`config.mk`:
```
export PLATFORM = ihp-sg13g2
export DESIGN_NAME = div_share_ctrl
export DESIGN_NICKNAME = d
export VERILOG_FILES = /design/src/rtl/div_share_pkg.sv /design/src/rtl/div_8bit_logic.sv /design/src/rtl/div_share_ctrl.sv
export SDC_FILE = /design/constraint.sdc
export NUM_CORES = 1
export LEC_CHECK = 0
export BUFFER_PORTS_ARGS = -buffer_cell sg13g2_buf_2
export CAP_MARGIN = 25
export CORE_AREA = 35 35 193 196
export DETAILED_ROUTE_END_ITERATION = 6
export DIE_AREA = 0 0 228 231
export HOLD_SLACK_MARGIN = 0.05
export SETUP_SLACK_MARGIN = 0.05
export SLEW_MARGIN = 20
export SYNTH_ARGS = -nofsm -noshare
export SYNTH_HDL_FRONTEND = slang
export SYNTH_SLANG_ARGS = --single-unit
```
`constraint.sdc`:
```
create_clock -name clk -period 13.67 [get_ports clk]
set_clock_uncertainty 0.2 [all_clocks]
set_input_delay 0.6835 -clock clk [delete_from_list [all_inputs] [get_ports clk]]
set_output_delay 0.6835 -clock clk [all_outputs]
set_load 0.01 [all_outputs]
```
`src/rtl/div_share_pkg.sv`:
```
// div_share_pkg
// Shared types and constants for the divider-sharing front end.
//   state_t   : controller FSM states (IDLE / CALC / RESP)
//   req_idx_t : index of one of the two requesters
//   DIV_W     : operand / result width of the shared divider
package div_share_pkg;

    localparam int DIV_W = 8;

    typedef enum logic [1:0] {
        IDLE = 2'd0,
        CALC = 2'd1,
        RESP = 2'd2
    } state_t;

    typedef logic req_idx_t;

endpackage

```
`src/rtl/div_8bit_logic.sv`:
```
// div_8bit_logic
// Purely combinational unsigned divider (restoring long division).
// Ports:
//   a : dividend (DIV_W bits)
//   b : divisor  (DIV_W bits)
//   q : quotient  (0 when b == 0)
//   r : remainder (0 when b == 0, otherwise r < b)
module div_8bit_logic
    import div_share_pkg::*;
(
    input  logic [DIV_W-1:0] a,
    input  logic [DIV_W-1:0] b,
    output logic [DIV_W-1:0] q,
    output logic [DIV_W-1:0] r
);

    // One extra bit on the partial remainder so the shifted-in value can
    // exceed the divisor range before the trial subtraction.
    logic [DIV_W:0]   rem;
    logic [DIV_W-1:0] quo;

    always_comb begin
        rem = '0;
        quo = '0;
        if (b != '0) begin
            for (int i = DIV_W - 1; i >= 0; i--) begin
                rem = {rem[DIV_W-1:0], a[i]};
                if (rem >= {1'b0, b}) begin
                    rem    = rem - {1'b0, b};
                    quo[i] = 1'b1;
                end
            end
        end
        q = quo;
        r = rem[DIV_W-1:0];
    end

endmodule

```
`src/rtl/div_share_ctrl.sv`:
```
// div_share_ctrl
// Time-shares one combinational divider between two requesters.
// Round-robin arbitration in IDLE, one CALC cycle to capture the divider
// result, then the result is held on the owner's response channel until
// it is consumed.
// Ports:
//   clk, rst_n            : clock, asynchronous active-low reset
//   req_valid/req_ready   : per-requester request handshake
//   req_a0/req_b0         : requester 0 dividend / divisor
//   req_a1/req_b1         : requester 1 dividend / divisor
//   rsp_valid/rsp_ready   : per-requester response handshake
//   rsp_q/rsp_r/rsp_dbz   : shared result registers (quotient, remainder,
//                           divide-by-zero)
//   busy                  : an operation is in flight
//   ops_done              : completed response handshakes, wrapping
module div_share_ctrl
    import div_share_pkg::*;
#(
    parameter int CNT_W = 16
) (
    input  logic             clk,
    input  logic             rst_n,
    input  logic [1:0]       req_valid,
    output logic [1:0]       req_ready,
    input  logic [DIV_W-1:0] req_a0,
    input  logic [DIV_W-1:0] req_b0,
    input  logic [DIV_W-1:0] req_a1,
    input  logic [DIV_W-1:0] req_b1,
    output logic [1:0]       rsp_valid,
    input  logic [1:0]       rsp_ready,
    output logic [DIV_W-1:0] rsp_q,
    output logic [DIV_W-1:0] rsp_r,
    output logic             rsp_dbz,
    output logic             busy,
    output logic [CNT_W-1:0] ops_done
);

    state_t           state;
    state_t           state_nxt;
    req_idx_t         last_grant;
    req_idx_t         owner;
    req_idx_t         grant;
    logic [DIV_W-1:0] a_reg;
    logic [DIV_W-1:0] b_reg;
    logic [DIV_W-1:0] div_q;
    logic [DIV_W-1:0] div_r;
    logic             req_fire;
    logic             rsp_fire;

    div_8bit_logic u_div (
        .a (a_reg),
        .b (b_reg),
        .q (div_q),
        .r (div_r)
    );

    // Round-robin: under contention the requester that did not win last
    // time is granted, so a loser holding req_valid wins the next IDLE.
    always_comb begin
        grant = 1'b0;
        case (req_valid)
            2'b01:   grant = 1'b0;
            2'b10:   grant = 1'b1;
            2'b11:   grant = ~last_grant;
            default: grant = 1'b0;
        endcase
        req_fire = (state == IDLE) && req_valid[grant];
        rsp_fire = (state == RESP) && rsp_ready[owner];
    end

    // State register
    always_ff @(posedge clk or negedge rst_n) begin
        if (!rst_n) begin
            state <= IDLE;
        end else begin
            state <= state_nxt;
        end
    end

    // Next-state logic
    always_comb begin
        state_nxt = state;
        case (state)
            IDLE:    if (req_fire) state_nxt = CALC;
            CALC:    state_nxt = RESP;
            RESP:    if (rsp_fire) state_nxt = IDLE;
            default: state_nxt = IDLE;
        endcase
    end

    // Output logic. req_ready is also gated by rst_n so it drops at once
    // while reset is held, independent of the (already IDLE) state.
    always_comb begin
        req_ready = 2'b00;
        rsp_valid = 2'b00;
        if (rst_n && (state == IDLE)) begin
            req_ready[grant] = req_valid[grant];
        end
        if (state == RESP) begin
            rsp_valid[owner] = 1'b1;
        end
        busy = (state != IDLE);
    end

    // Operand capture, result capture in CALC and completion counter.
    // The result registers are only written in CALC, so they stay stable
    // for as long as the owner applies backpressure in RESP.
    always_ff @(posedge clk or negedge rst_n) begin
        if (!rst_n) begin
            a_reg      <= '0;
            b_reg      <= '0;
            owner      <= 1'b0;
            last_grant <= 1'b1;
            rsp_q      <= '0;
            rsp_r      <= '0;
            rsp_dbz    <= 1'b0;
            ops_done   <= '0;
        end else begin
            if (req_fire) begin
                a_reg      <= grant ? req_a1 : req_a0;
                b_reg      <= grant ? req_b1 : req_b0;
                owner      <= grant;
                last_grant <= grant;
            end
            if (state == CALC) begin
                rsp_q   <= div_q;
                rsp_r   <= div_r;
                rsp_dbz <= (b_reg == '0);
            end
            if (rsp_fire) begin
                ops_done <= ops_done + CNT_W'(1);
            end
        end
    end

endmodule

```
## Yosys cells after proc, flatten, opt, wreduce, memory -nomap -nowiden

Index checks and enable logic that the tools add are counted.

| storage, ports and cells | value |
|---|---|
| bits in registers | 53 |
| latch bits | 0 |
| RAM bits | 0 |
| ROM bits | 0 |
| output and inout bits | 38 |
| logic and storage cells | 89 |
| memories kept | 0 |

| cells by class | value |
|---|---|
| $add $sub $neg | 9 |
| multiply operators | 0 |
| divide/modulo/power cells | 0 |
| order comparisons | 12 |
| eq/ne operators | 6 |
| shifts and indexed selects | 0 |
| mux-type cells | 41 |
| bitwise operators | 2 |
| reduce and logical (&&, ||, !) cells | 10 |

Operator list:

| kind | number |
|---|---|
| 8-bit two-way mux | 19 |
| 9-bit by 8-bit >= comparator with 1-bit output | 7 |
| 8-bit subtractor | 7 |
| 16-bit by 1-bit adder with 16-bit output (second input constant) | 1 |
| 1-bit two-way mux | 14 |
| 1-bit by 8-bit >= comparator with 1-bit output | 1 |
| 8-bit logical NOT | 1 |
| 2-bit two-way mux | 4 |
| 8-bit nonzero test | 1 |
| 1-bit by 8-bit subtractor with 8-bit output | 1 |
| 2-bit == test (second input constant) | 3 |
| 2-bit one-hot mux with 3 select lines | 1 |
| 1-bit logical AND | 5 |
| 1-bit by 2-bit less-than comparator with 1-bit output (second input constant) | 2 |
| 2-bit inequality test (second input constant) | 2 |
| 2-bit bitwise AND | 1 |
| 1-bit demux with 1-bit select | 2 |
| 2-bit by 1-bit == test with 1-bit output (second input constant) | 1 |
| 1-bit >= comparator (second input constant) | 2 |
| 2-bit logical NOT | 1 |
| 1-bit one-hot mux with 2 select lines | 1 |
| 2-bit AND reduction | 1 |
| 2-bit nonzero test | 1 |
| 1-bit NOT | 1 |

## Longest topological paths before layout

Gate-level depths: netlist of the first run.

| depth | value |
|---|---|
| depth in word-level cells | 24 |
| depth in mapped cells | 41 |

## By module

From an unflattened synthesis of the first run, not the netlist that was laid out.

| unflattened totals | value |
|---|---|
| cells, all modules | 651 |
| area total of the unflattened synthesis | 8863.9 µm² |

By module, submodules not included:

| module | times used | cells an instance | area each (µm²) | seq. area each (µm²) |
|---|---|---|---|---|
| div_8bit_logic | 1 | 465 | 4800.3 | 0.0 |
| div_share_ctrl | 1 | 186 | 4063.7 | 2596.4 |

## Least setup slack after synthesis of the first run

Ideal clock, no wire load.

| timing path | value |
|---|---|
| kind | flip-flop to flip-flop |
| start point | reg b_reg[6] |
| end point | reg rsp_r[1] |
| data arrival time | 4828 ps |
| setup slack | 8518 ps |
| stages on the path, launching flop included | 38 |
| path buffers | 8 |
| cell sequence | dfrbpq_1 -> buf_16 -> or3_1 -> buf_4 -> nor3_2 -> a221oi_1 -> a221oi_1 -> o21ai_1 -> a22oi_1 -> mux2_1 -> nor4_2 -> a22oi_1 -> buf_4 -> buf_8 -> or2_1 -> a221oi_1 -> nand3_1 -> and3_1 -> (+2 left out) -> or3_1 -> buf_4 -> a22oi_1 -> and4_1 -> a21o_1 -> nand3_1 -> buf_2 -> a21o_1 -> nor4_1 -> a22oi_1 -> a21o_1 -> and2_2 -> a221oi_1 -> buf_4 -> and2_1 -> buf_8 -> a21oi_2 -> or4_1 |

| on the way | value |
|---|---|
| longest elaborated chain between the ends | 24 |

RTL lines:

| item | line | source |
|---|---|---|
| start: declaration | div_share_ctrl.sv:44 | `logic [DIV_W-1:0] b_reg;` |
| start signal: assignment | div_share_ctrl.sv:121 | `b_reg <= grant ? req_b1 : req_b0;` |
| 1-bit by 8-bit subtractor with 8-bit output or 1-bit by 8-bit >= comparator with 1-bit output (tied branches) | div_8bit_logic.sv:29, div_8bit_logic.sv:28 |  |
| 8-bit two-way mux | div_8bit_logic.sv:28 | `if (rem >= {1'b0, b}) begin` |
| 8-bit two-way mux | div_8bit_logic.sv:25 | `if (b != '0) begin` |
| 8-bit subtractor or 9-bit by 8-bit >= comparator with 1-bit output (tied branches) | div_8bit_logic.sv:29, div_8bit_logic.sv:28 |  |
| 8-bit two-way mux | div_8bit_logic.sv:28 |  |
| 8-bit two-way mux | div_8bit_logic.sv:25 |  |
| 9-bit by 8-bit >= comparator with 1-bit output or 8-bit subtractor (tied branches) | div_8bit_logic.sv:28, div_8bit_logic.sv:29 |  |
| 8-bit two-way mux | div_8bit_logic.sv:28 |  |
| (+8 left out) | - |  |
| 8-bit two-way mux | div_8bit_logic.sv:28 |  |
| 8-bit two-way mux | div_8bit_logic.sv:25 |  |
| 8-bit subtractor or 9-bit by 8-bit >= comparator with 1-bit output (tied branches) | div_8bit_logic.sv:29, div_8bit_logic.sv:28 |  |
| 8-bit two-way mux | div_8bit_logic.sv:28 |  |
| 8-bit two-way mux | div_8bit_logic.sv:25 |  |
| 9-bit by 8-bit >= comparator with 1-bit output or 8-bit subtractor (tied branches) | div_8bit_logic.sv:28, div_8bit_logic.sv:29 |  |
| 8-bit two-way mux | div_8bit_logic.sv:28 |  |
| 8-bit two-way mux (*) | div_8bit_logic.sv:25 |  |
| end signal: assignment | div_share_ctrl.sv:127 | `rsp_r <= div_r;` |
| end: declaration | div_share_ctrl.sv:32 | `output logic [DIV_W-1:0] rsp_r,` |

Mark *: on every way between the ends. The rest lies on a longest branch, timed or not. The select of a mux whose other input is x is not followed.
A chain may end at the register's enable or synchronous reset.

## Final worst setup path of the first run

| timing path | value |
|---|---|
| start point | reg b_reg[2] |
| end point | reg rsp_r[1] |

| on the way | value |
|---|---|
| longest elaborated chain between the ends | 24 |

RTL lines:

| item | line |
|---|---|
| 1-bit by 8-bit subtractor with 8-bit output or 1-bit by 8-bit >= comparator with 1-bit output (tied branches) | div_8bit_logic.sv:29, div_8bit_logic.sv:28 |
| 8-bit two-way mux | div_8bit_logic.sv:28 |
| 8-bit two-way mux | div_8bit_logic.sv:25 |
| 8-bit subtractor or 9-bit by 8-bit >= comparator with 1-bit output (tied branches) | div_8bit_logic.sv:29, div_8bit_logic.sv:28 |
| 8-bit two-way mux | div_8bit_logic.sv:28 |
| 8-bit two-way mux | div_8bit_logic.sv:25 |
| 8-bit subtractor or 9-bit by 8-bit >= comparator with 1-bit output (tied branches) | div_8bit_logic.sv:29, div_8bit_logic.sv:28 |
| 8-bit two-way mux | div_8bit_logic.sv:28 |
| (+8 left out) | - |
| 8-bit two-way mux | div_8bit_logic.sv:28 |
| 8-bit two-way mux | div_8bit_logic.sv:25 |
| 9-bit by 8-bit >= comparator with 1-bit output or 8-bit subtractor (tied branches) | div_8bit_logic.sv:28, div_8bit_logic.sv:29 |
| 8-bit two-way mux | div_8bit_logic.sv:28 |
| 8-bit two-way mux | div_8bit_logic.sv:25 |
| 8-bit subtractor or 9-bit by 8-bit >= comparator with 1-bit output (tied branches) | div_8bit_logic.sv:29, div_8bit_logic.sv:28 |
| 8-bit two-way mux | div_8bit_logic.sv:28 |
| 8-bit two-way mux (*) | div_8bit_logic.sv:25 |

Marks and branches as above.

==> results.py, run 1 <==
metrics = {
    "worst_setup_path": {
        "worstSetupPathType": "flop to flop",
        "crit_slowest_cell": "a221oi_1",
        "path_delay_family": "simple AND/OR/NAND/NOR gates",
        "slowest_delay_ns": 0.41,
        "path_buf_inv": 3,
        "cp.required_ns": 13.53,
        "arrival_ns": 6.64,
        "cp_max_fo": 8,
        "endpoint_kind": "flop",
        "crit_top_cell": "a221oi_1",
        "startpoint_type": "flop",
    },
    "flow_run": {
        "drv_cap": 0,
    },
    "placement": {
        "dpl_cell_area_sq_mm": 0.0101,
        "portBuffers": 75,
        "gp_routability_congestion": 0.516,
        "dp_hpwl_um": 20600,
    },
    "global_routing": {
        "grt_use_total_pct": 6.24,
        "gr-total-overflow": 0,
        "grt_pass1_wl_um": 39000,
        "antenna_found_initial": 0,
        "grt_pass1_vias": 5750,
        "grt_max_degree": 9,
    },
    "timing": {
        "tightest_slew_ns": 0.483,
        "min_period_ns": 6.78,
        "setup-violations-final": 0,
        "fmax_ghz": 0.147,
        "hold_viol_final": 0,
        "tns_ns": 0,
        "min_period_over_period_pct": 49.6,
        "drv_slew": 0,
        "relSlewSlack_pct": 80.7,
        "rsz0062_at_grt": "false",
        "drv_fanout": 0,
    },
    "logic_synthesis": {
        "synth_cell_types": 38,
        "synth-compound-area-share_pct": 22.8,
        "yosysSeqAreaShare_pct": 26.6,
        "avgSynthCellArea_sq_um": 12.7,
        "synthFlopType": "dfrbpq_1",
        "ys_top_cells_by_area": "dfrbpq_1, o21ai_1, nand2_1",
        "ys_warn_count": 1,
        "synth-xor-area-share_pct": 6.25,
        "synth-simple-area-share_pct": 33.8,
        "netlist_area_sq_mm": 0.00976,
        "syn_nets": 805,
        "synth_top_area_cell": "dfrbpq_1",
        "syn-instance-count": 767,
        "ys_ff_latch": 53,
        "synth_comb_area_leader": "simple AND/OR/NAND/NOR gates",
        "synth.area.mux_share_pct": 0.744,
        "synth_top_cell_area_share_pct": 26.6,
    },
    "clock_network": {
        "clkTransAtPathRegs_ns": 0.03,
        "clock_sinks": 53,
        "cts_resized": 0,
        "h-tree-depth": 3,
        "cts-root-buf": "buf_8",
        "cts_buffers": 9,
        "cts_tree": "built",
        "holdBufCountCts": 0,
        "clockBufferDepth": 2,
        "insertion_delay_ns": 0.18,
        "postCtsSetupBuffers": 0,
    },
    "route": {
        "metal3WireLength_um": 11300,
        "vias_per_cell": 7.01,
        "ant_nets": 0,
        "drt_wl_total_um": 25600,
        "wl_per_cell_um": 30.3,
        "firstDrtPassIters": 5,
        "wl_metal4_um": 1500,
        "drc": 0,
        "vias": 5917,
        "wl_metal2_um": 12800,
        "drt_iter0_drc": 401,
        "top_layer_used": "Metal5",
    },
    "die": {
        "die_w_um": 228,
        "die_y_um": 231,
        "initial_core_util_pct": 39.9,
        "dieArea_sq_mm": 0.0527,
        "core_sq_mm": 0.0245,
        "taps": 0,
        "io_pins": 76,
        "rows": 41,
    },
    "final_layout": {
        "fillers": 1579,
        "largest_reg_flops": 16,
        "syn2layout_area_growth_pct": 5.69,
        "top_register": "ops_done",
        "drive_gt1_share_pct": 12.0,
        "n_antenna_cell": 0,
        "finalInstanceArea_sq_mm": 0.0103,
        "nNetsFinal": 881,
    },
    "status": {
        "outcome": "finished clean",
    },
    "hold_path": {
        "hold_class": "flop to flop",
    },
}
-- area by class of cell --
cell class / instances / area [sq um] / area share, %
clock inverters: 3 / 16.3 / 0.158
inverters: 35 / 192 / 1.86
repair buffers: 131 / 1090 / 10.5
clock buffers: 9 / 212 / 2.06
flip-flops and latches: 53 / 2600 / 25.2
multi-input cells: 613 / 6210 / 60.2
-- cells in the mapped netlist, types with 2 or more instances --
cell type,instances
nor4_1,16
a21o_1,27
nor3_2,3
nor3_1,23
dfrbpq_1,53
or3_1,11
buf_16,2
nand4_1,29
buf_2,12
and4_1,7
and3_1,8
o21ai_1,74
nor2_1,61
nand3_1,46
inv_1,34
buf_4,14
nand2_1,76
nand3b_1,5
buf_8,5
buf_1,33
nor4_2,4
nand2b_1,21
xor2_1,9
mux2_1,4
or4_1,4
or2_1,7
and2_1,23
a22oi_1,34
and3_2,3
a21oi_2,3
a21oi_1,48
xnor2_1,33
nor2b_1,6
a221oi_1,25
-- worst paths after layout --
kind | from | endpoint | slack, ns | cells after the start
min in group asynchronous | rst_n | a_reg[0]$_DFFE_PN0P_ | 0.55 | 1
max in group asynchronous | rst_n | rsp_q[5]$_DFFE_PN0P_ | 12.15 | 3
hold / removal | ops_done[15]$_DFFE_PN0P_ | ops_done[15]$_DFFE_PN0P_ | 0.08 | 1
setup reg to reg | b_reg[2]$_DFFE_PN0P_ | rsp_r[1]$_DFFE_PN0P_ | 6.89 | 32
hold reg to reg | ops_done[15]$_DFFE_PN0P_ | ops_done[15]$_DFFE_PN0P_ | 0.08 | 1
setup / recovery | b_reg[2]$_DFFE_PN0P_ | rsp_r[1]$_DFFE_PN0P_ | 6.89 | 32
-- worst register-to-register path: cells and delay by family, from the launching register on --
family / cells / stage delay (ns)
flip-flops: 1 / 0.24
buffers and inverters: 3 / 0.63
AND/OR/NAND/NOR: 17 / 3.27
AO/OA/AOI/OAI: 12 / 2.34
-- metal layers --
metal | track usage, % | up-vias
Metal5 | 0 | -
Metal4 | 0.129 | 4
Metal2 | 15.2 | 2744
Metal3 | 10.1 | 233
Metal1 | - | 2936
-- stage by stage --
stage | hold slack, ns | utilization, % | instances | worst slack, ns
3_3_place_gp | 0.0698 | 41.2 | 832 | 7.22
5_1_grt | 0.103 | 42.1 | 844 | 6.33
4_1_cts | 0.0837 | 42.1 | 844 | 7.06
2_1_floorplan | 0.0857 | - | 767 | 8.52
3_5_place_dp | 0.0733 | 41.2 | 832 | 7.09
6_report | 0.0797 | 42.1 | 844 | 6.89
-- cells in the final DEF (no fill, tap or decap), types with 25 or more instances in the layout --
cell      instances
nand2_1          76
buf_2            75
o21ai_1          74
nor2_1           61
buf_1            56
dfrbpq_1         53
a21oi_1          48
nand3_1          46
inv_1            37
a22oi_1          34
xnor2_1          33
nand4_1          29
a21o_1           27
a221oi_1         25
-- cells by family after synthesis --
kind of cell              Yosys count
AOI/OAI and AO/OA                 211
xor gates and xnor gates           42
buffers and inverters             101
DFF                                53
muxes                               4
and+or+nand+nor                   356
Power of run 1 is left out: the tool's default activity adds up to more than one toggle a clock period on the data nets, which glitch-free logic cannot reach.
==> run 2: changes to the inputs <==
--- a/config.mk
+++ b/config.mk
@@ -5,11 +5,12 @@
 export SDC_FILE = /design/constraint.sdc
 export NUM_CORES = 1
 export LEC_CHECK = 0
+export ABC_AREA = 1
 export BUFFER_PORTS_ARGS = -buffer_cell sg13g2_buf_2
 export CAP_MARGIN = 25
-export CORE_AREA = 35 35 193 196
+export CORE_AREA = 35 35 163 166
 export DETAILED_ROUTE_END_ITERATION = 6
-export DIE_AREA = 0 0 228 231
+export DIE_AREA = 0 0 198 201
 export HOLD_SLACK_MARGIN = 0.05
 export SETUP_SLACK_MARGIN = 0.05
 export SLEW_MARGIN = 20
==> constraint.sdc (replaced) <==
create_clock -name clk -period 6.45 [get_ports clk]
set_clock_uncertainty 0.2 [all_clocks]
set_input_delay 0.3225 -clock clk [delete_from_list [all_inputs] [get_ports clk]]
set_output_delay 0.3225 -clock clk [all_outputs]
set_load 0.01 [all_outputs]
==> run 2 against run 1 <==
Against the previous run:
- critical path type unchanged
- clock-buffer cell count unchanged
- sequential share of layout area is 9.6 points higher
- hold slack lost 0.0096 ns
- critical endpoint is now rsp_r[6]$_DFFE_PN0P_
==> results.py, run 2 <==
metrics = {
    "status": {
        "outcome": "finished clean",
    },
    "timing": {
        "min_period_ns": 5.79,
        "drv_slew": 0,
        "drv_fanout": 0,
        "fmax_ghz": 0.173,
        "tightest_slew_ns": 0.388,
        "tns_ns": 0,
        "setup-violations-final": 0,
        "hold_viol_final": 0,
        "min_period_over_period_pct": 89.8,
        "relSlewSlack_pct": 84.5,
        "rsz0062_at_grt": "false",
        "holdWs_ns": 0.0701,
    },
    "final_layout": {
        "largest_reg_flops": 16,
        "n_antenna_cell": 0,
        "fillers": 988,
        "nNetsFinal": 622,
        "syn2layout_area_growth_pct": 16.9,
        "top_register": "ops_done",
        "layout_common_cells": "nand2_1, buf_2, dfrbpq_1",
        "fin_util_pct": 47.0,
        "mostFrequentLayoutCell": "nand2_1",
        "drive_gt1_share_pct": 23.6,
        "finalInstanceArea_sq_mm": 0.00748,
    },
    "logic_synthesis": {
        "synth_top_area_cell": "dfrbpq_1",
        "ys_top_cells_by_area": "dfrbpq_1, nand2_1, xnor2_1",
        "ys_warn_count": 1,
        "synthFlopType": "dfrbpq_1",
        "netlist_area_sq_mm": 0.00640,
        "syn-instance-count": 471,
        "synth.top_cells.by_count": "nand2_1, dfrbpq_1, nand3_1",
        "avgSynthCellArea_sq_um": 13.6,
        "synth_most_common_cell": "nand2_1",
        "synth_cell_types": 30,
        "syn_nets": 509,
        "synth_top_cell_area_share_pct": 40.6,
        "ys_ff_latch": 53,
        "yosysSeqAreaShare_pct": 40.6,
    },
    "route": {
        "drc": 0,
        "firstDrtPassIters": 4,
        "vias_per_cell": 5.76,
        "vias": 3370,
        "drt_iter0_drc": 160,
        "wl_per_cell_um": 25.2,
        "drt_wl_total_um": 14700,
        "ant_nets": 0,
    },
    "placement": {
        "dp_hpwl_um": 12400,
        "dpl_cell_area_sq_mm": 0.00711,
        "gp_routability_congestion": 0.531,
        "portBuffers": 75,
    },
    "worst_setup_path": {
        "r2r_end": "rsp_r[6]$_DFFE_PN0P_",
        "worstRegToRegCells": 62,
        "worstReg2RegStart": "b_reg[6]$_DFFE_PN0P_",
        "cp_max_fo": 8,
        "startpoint_type": "flop",
        "crit_top_cell": "nand2_2",
        "reg2reg_slack_ns": 0.66,
        "worstSetupPathType": "flop to flop",
        "crit_slowest_cell": "dfrbpq_1",
        "cp.required_ns": 6.36,
        "endpoint_kind": "flop",
        "slowest_delay_ns": 0.24,
        "arrival_ns": 5.71,
    },
    "global_routing": {
        "metal3_usage_pct": 7.90,
        "busiest_layer": "Metal2",
        "grt_use_total_pct": 4.82,
        "gr-total-overflow": 0,
        "grt_pass1_vias": 3281,
        "grt_max_degree": 9,
        "metal4_usage_pct": 0,
        "use_metal2_pct": 11.8,
        "grt_pass1_wl_um": 21900,
        "antenna_found_initial": 0,
    },
    "clock_network": {
        "clock_sinks": 53,
        "clockBufferDepth": 2,
        "h-tree-depth": 3,
        "cts_buffers": 9,
        "cts_tree": "built",
        "cts-root-buf": "buf_4",
        "insertion_delay_ns": 0.23,
        "clkTransAtPathRegs_ns": 0.05,
    },
    "die": {
        "die_y_um": 201,
        "dieArea_sq_mm": 0.0398,
        "initial_core_util_pct": 40.2,
        "core_sq_mm": 0.0159,
        "rows": 33,
        "die_w_um": 198,
        "io_pins": 76,
        "taps": 0,
    },
    "hold_path": {
        "hold_class": "input pin to flop",
        "hold_depth": 3,
        "hold_start": "req_a0[3]",
        "min_to": "a_reg[3]$_DFFE_PN0P_",
    },
    "flow_run": {
        "drv_cap": 0,
    },
}
[run 2: layer usage]
| metal | up-vias | wire length [um] |
|---|---|---|
| Metal1 | 1779 | - |
| Metal2 | 1504 | 7600 |
| Metal3 | 87 | 6550 |
| Metal4 | 0 | 570 |
| Metal5 | - | 0 |
[run 2: what timing repair did]
item                                   CTS  global route
endpoints found under the hold margin    2             6
setup endpoints to repair                0             7
hold buffers                             2             7
setup buffers                            0             7
gates resized for setup                  0             9
[run 2: per-stage QoR]
step | cells | setup slack, ns
after floorplan | 471 | 1.46
after global placement | 557 | 0.910
after detailed placement | 557 | 0.584
after CTS | 571 | 0.556
after global routing | 585 | 0.0873
final | 585 | 0.658
[run 2: critical path: cells and delay by family (launching register included)]
kind	cells	cell delay, ns
buffers and inverters	4	0.31
AND/OR/NAND/NOR	46	3.38
AO/OA/AOI/OAI	11	1.38
XOR/XNOR	1	0.14
flip-flops	1	0.24
[run 2: area by class of cell]
cell class / instances / area [sq um] / share of cell area [%]
Multi-Input combinational cell: 360 / 3420 / 45.7
Sequential cell: 53 / 2610 / 34.8
Timing Repair Buffer: 112 / 1040 / 13.9
Inverter: 48 / 274 / 3.66
Clock buffer: 9 / 131 / 1.75
Clock inverter: 3 / 16.3 / 0.218
[run 2: logic make-up after synthesis]
logic type                count (synthesis)  share of synthesized area [%]
buffers and inverters                    58                           6.18
and+or+nand+nor                         243                           32.3
DFF                                      53                           40.6
xor gates and xnor gates                 46                           10.4
AOI/OAI and AO/OA                        71                           10.5
[run 2: worst max path at each step]
stage,from,endpoint,slack (ns),cells after the start
floorplan,b_reg[7]$_DFFE_PN0P_,rsp_r[6]$_DFFE_PN0P_,1.46,58
global placement,b_reg[0]$_DFFE_PN0P_,rsp_r[6]$_DFFE_PN0P_,0.91,59
detailed placement,b_reg[0]$_DFFE_PN0P_,rsp_r[6]$_DFFE_PN0P_,0.58,58
CTS,b_reg[0]$_DFFE_PN0P_,rsp_r[6]$_DFFE_PN0P_,0.56,58
global route,b_reg[6]$_DFFE_PN0P_,rsp_r[4]$_DFFE_PN0P_,0.09,62
finish,b_reg[6]$_DFFE_PN0P_,rsp_r[6]$_DFFE_PN0P_,0.66,62
Power of run 2 is left out for the same reason.
==> run 3: changes to the inputs <==
--- a/config.mk
+++ b/config.mk
@@ -5,12 +5,11 @@
 export SDC_FILE = /design/constraint.sdc
 export NUM_CORES = 1
 export LEC_CHECK = 0
-export ABC_AREA = 1
 export BUFFER_PORTS_ARGS = -buffer_cell sg13g2_buf_2
 export CAP_MARGIN = 25
-export CORE_AREA = 35 35 163 166
+export CORE_AREA = 35 35 193 196
 export DETAILED_ROUTE_END_ITERATION = 6
-export DIE_AREA = 0 0 198 201
+export DIE_AREA = 0 0 228 231
 export HOLD_SLACK_MARGIN = 0.05
 export SETUP_SLACK_MARGIN = 0.05
 export SLEW_MARGIN = 20
==> run 3 against run 2 <==
Against the previous run:
- setup slack worse by 0.28 ns
- non-clock buffer count is 52 higher
- clock-buffer cell count stayed put
==> results.py, run 3 (synthesis gave the netlist of run 1 again) <==
metrics = {
    "worst_setup_path": {
        "crit_slowest_cell": "a221oi_1",
        "worstRegToRegCells": 34,
        "worstReg2RegStart": "b_reg[2]$_DFFE_PN0P_",
        "crit_cells": 34,
        "worstSetupPathType": "flop to flop",
        "path_buf_inv": 5,
        "reg2reg_slack_ns": 0.38,
        "crit_top_cell": "nand4_1",
        "cp_max_fo": 6,
        "cp-startpoint": "b_reg[2]$_DFFE_PN0P_",
        "slowest_delay_ns": 0.31,
        "r2r_end": "rsp_r[1]$_DFFE_PN0P_",
        "arrival_ns": 5.95,
        "cp.required_ns": 6.32,
        "cp-endpoint": "rsp_r[1]$_DFFE_PN0P_",
        "path_delay_family": "simple AND/OR/NAND/NOR gates",
        "startpoint_type": "flop",
        "endpoint_kind": "flop",
    },
    "global_routing": {
        "antenna_found_initial": 0,
        "gr-total-overflow": 0,
        "grt_pass1_vias": 5837,
        "metal4_usage_pct": 0.104,
        "metal3_usage_pct": 10.3,
        "grt_use_total_pct": 6.40,
        "grt_max_degree": 9,
        "grt_pass1_wl_um": 39600,
        "use_metal2_pct": 15.6,
        "busiest_layer": "Metal2",
    },
    "route": {
        "drc": 0,
        "drt_iter0_drc": 275,
        "wl_metal2_um": 13300,
        "wl_per_cell_um": 29.9,
        "vias": 6084,
        "ant_nets": 0,
        "drt_wl_total_um": 26200,
        "wl_metal4_um": 1340,
        "vias_per_cell": 6.94,
        "firstDrtPassIters": 4,
        "metal3WireLength_um": 11500,
    },
    "placement": {
        "dp_cells": 844,
        "dpl_cell_area_sq_mm": 0.0102,
        "portBuffers": 75,
        "dp_hpwl_um": 20900,
        "gp_routability_congestion": 0.512,
        "dp_slack_ns": 0.176,
    },
    "timing": {
        "drv_slew": 0,
        "relSlewSlack_pct": 84.2,
        "tightest_slew_ns": 0.395,
        "fmax_ghz": 0.165,
        "drv_fanout": 0,
        "hold_viol_final": 0,
        "setup-violations-final": 0,
        "min_period_over_period_pct": 94.2,
        "min_period_ns": 6.07,
        "setup_ws_ns": 0.376,
    },
    "final_layout": {
        "n_antenna_cell": 0,
        "instances_no_fill": 877,
        "mostFrequentLayoutCell": "buf_1",
        "finalInstanceArea_sq_mm": 0.0106,
        "largest_reg_flops": 16,
        "drive_gt1_share_pct": 11.9,
        "fillers": 1600,
        "layout_common_cells": "buf_1, nand2_1, buf_2",
        "top_register": "ops_done",
        "nNetsFinal": 914,
        "syn2layout_area_growth_pct": 8.31,
    },
    "die": {
        "taps": 0,
        "core_sq_mm": 0.0245,
        "die_w_um": 228,
        "dieArea_sq_mm": 0.0527,
        "io_pins": 76,
        "initial_core_util_pct": 39.9,
        "die_y_um": 231,
        "rows": 41,
    },
    "clock_network": {
        "cts-root-buf": "buf_8",
        "insertion_delay_ns": 0.19,
        "cts_tree": "built",
        "clock_sinks": 53,
        "h-tree-depth": 3,
        "clockBufferDepth": 2,
        "cts_buffers": 9,
        "cts_resized": 0,
        "clkTransAtPathRegs_ns": 0.04,
    },
    "hold_path": {
        "hold_class": "flop to flop",
        "hold_depth": 2,
    },
    "flow_run": {
        "drv_cap": 0,
    },
    "status": {
        "outcome": "finished clean",
    },
}
[run 3: stage by stage]
step | util (%) | hold WS [ns] | setup TNS (ns)
floorplan | - | 0.0857 | 0
global placement | 41.6 | 0.0711 | 0
detailed placement | 41.6 | 0.0758 | 0
CTS | 42.5 | 0.0843 | 0
global route | 43.2 | 0.0952 | -0.136
finish | 43.2 | 0.0810 | 0
[run 3: layout make-up]
| cell class | count | area [sq um] | area share [%] |
|---|---|---|---|
| Multi-Input combinational cell | 613 | 6210 | 58.8 |
| Sequential cell | 53 | 2600 | 24.6 |
| Clock inverter | 3 | 16.3 | 0.154 |
| Inverter | 35 | 192 | 1.82 |
| Clock buffer | 9 | 212 | 2.01 |
| Timing Repair Buffer | 164 | 1340 | 12.7 |
[run 3: worst reg2reg max path: cells and delay by family, from the launching register on]
kind                   cells  stage delay (ns)
AND/OR/NAND/NOR           17             2.72
flip-flops                 1             0.21
multiplexers               2             0.38
AO/OA/AOI/OAI             10             1.86
buffers and inverters      5             0.60
[run 3: how the worst min path moves through the flow]
stage | start | to | slack (ns)
3_5_place_dp | rsp_r[4]$_DFFE_PN0P_ | rsp_r[4]$_DFFE_PN0P_ | 0.08
6_report | rsp_r[4]$_DFFE_PN0P_ | rsp_r[4]$_DFFE_PN0P_ | 0.08
3_3_place_gp | ops_done[15]$_DFFE_PN0P_ | ops_done[15]$_DFFE_PN0P_ | 0.07
2_1_floorplan | ops_done[15]$_DFFE_PN0P_ | ops_done[15]$_DFFE_PN0P_ | 0.09
5_1_grt | rsp_r[4]$_DFFE_PN0P_ | rsp_r[4]$_DFFE_PN0P_ | 0.1
4_1_cts | rsp_r[4]$_DFFE_PN0P_ | rsp_r[4]$_DFFE_PN0P_ | 0.08
[run 3: repair_timing]
action	4_1_cts	5_1_grt
hold buffers	0	0
endpoints found under the setup margin	0	9
setup buffers	0	21
[run 3: routing by layer]
layer | up-vias | share of wire (%)
Metal1 | 3009 | -
Metal2 | 2853 | 51
Metal3 | 212 | 44
Metal4 | 10 | 5.1
Metal5 | - | 0.21
Power of run 3 is left out for the same reason.
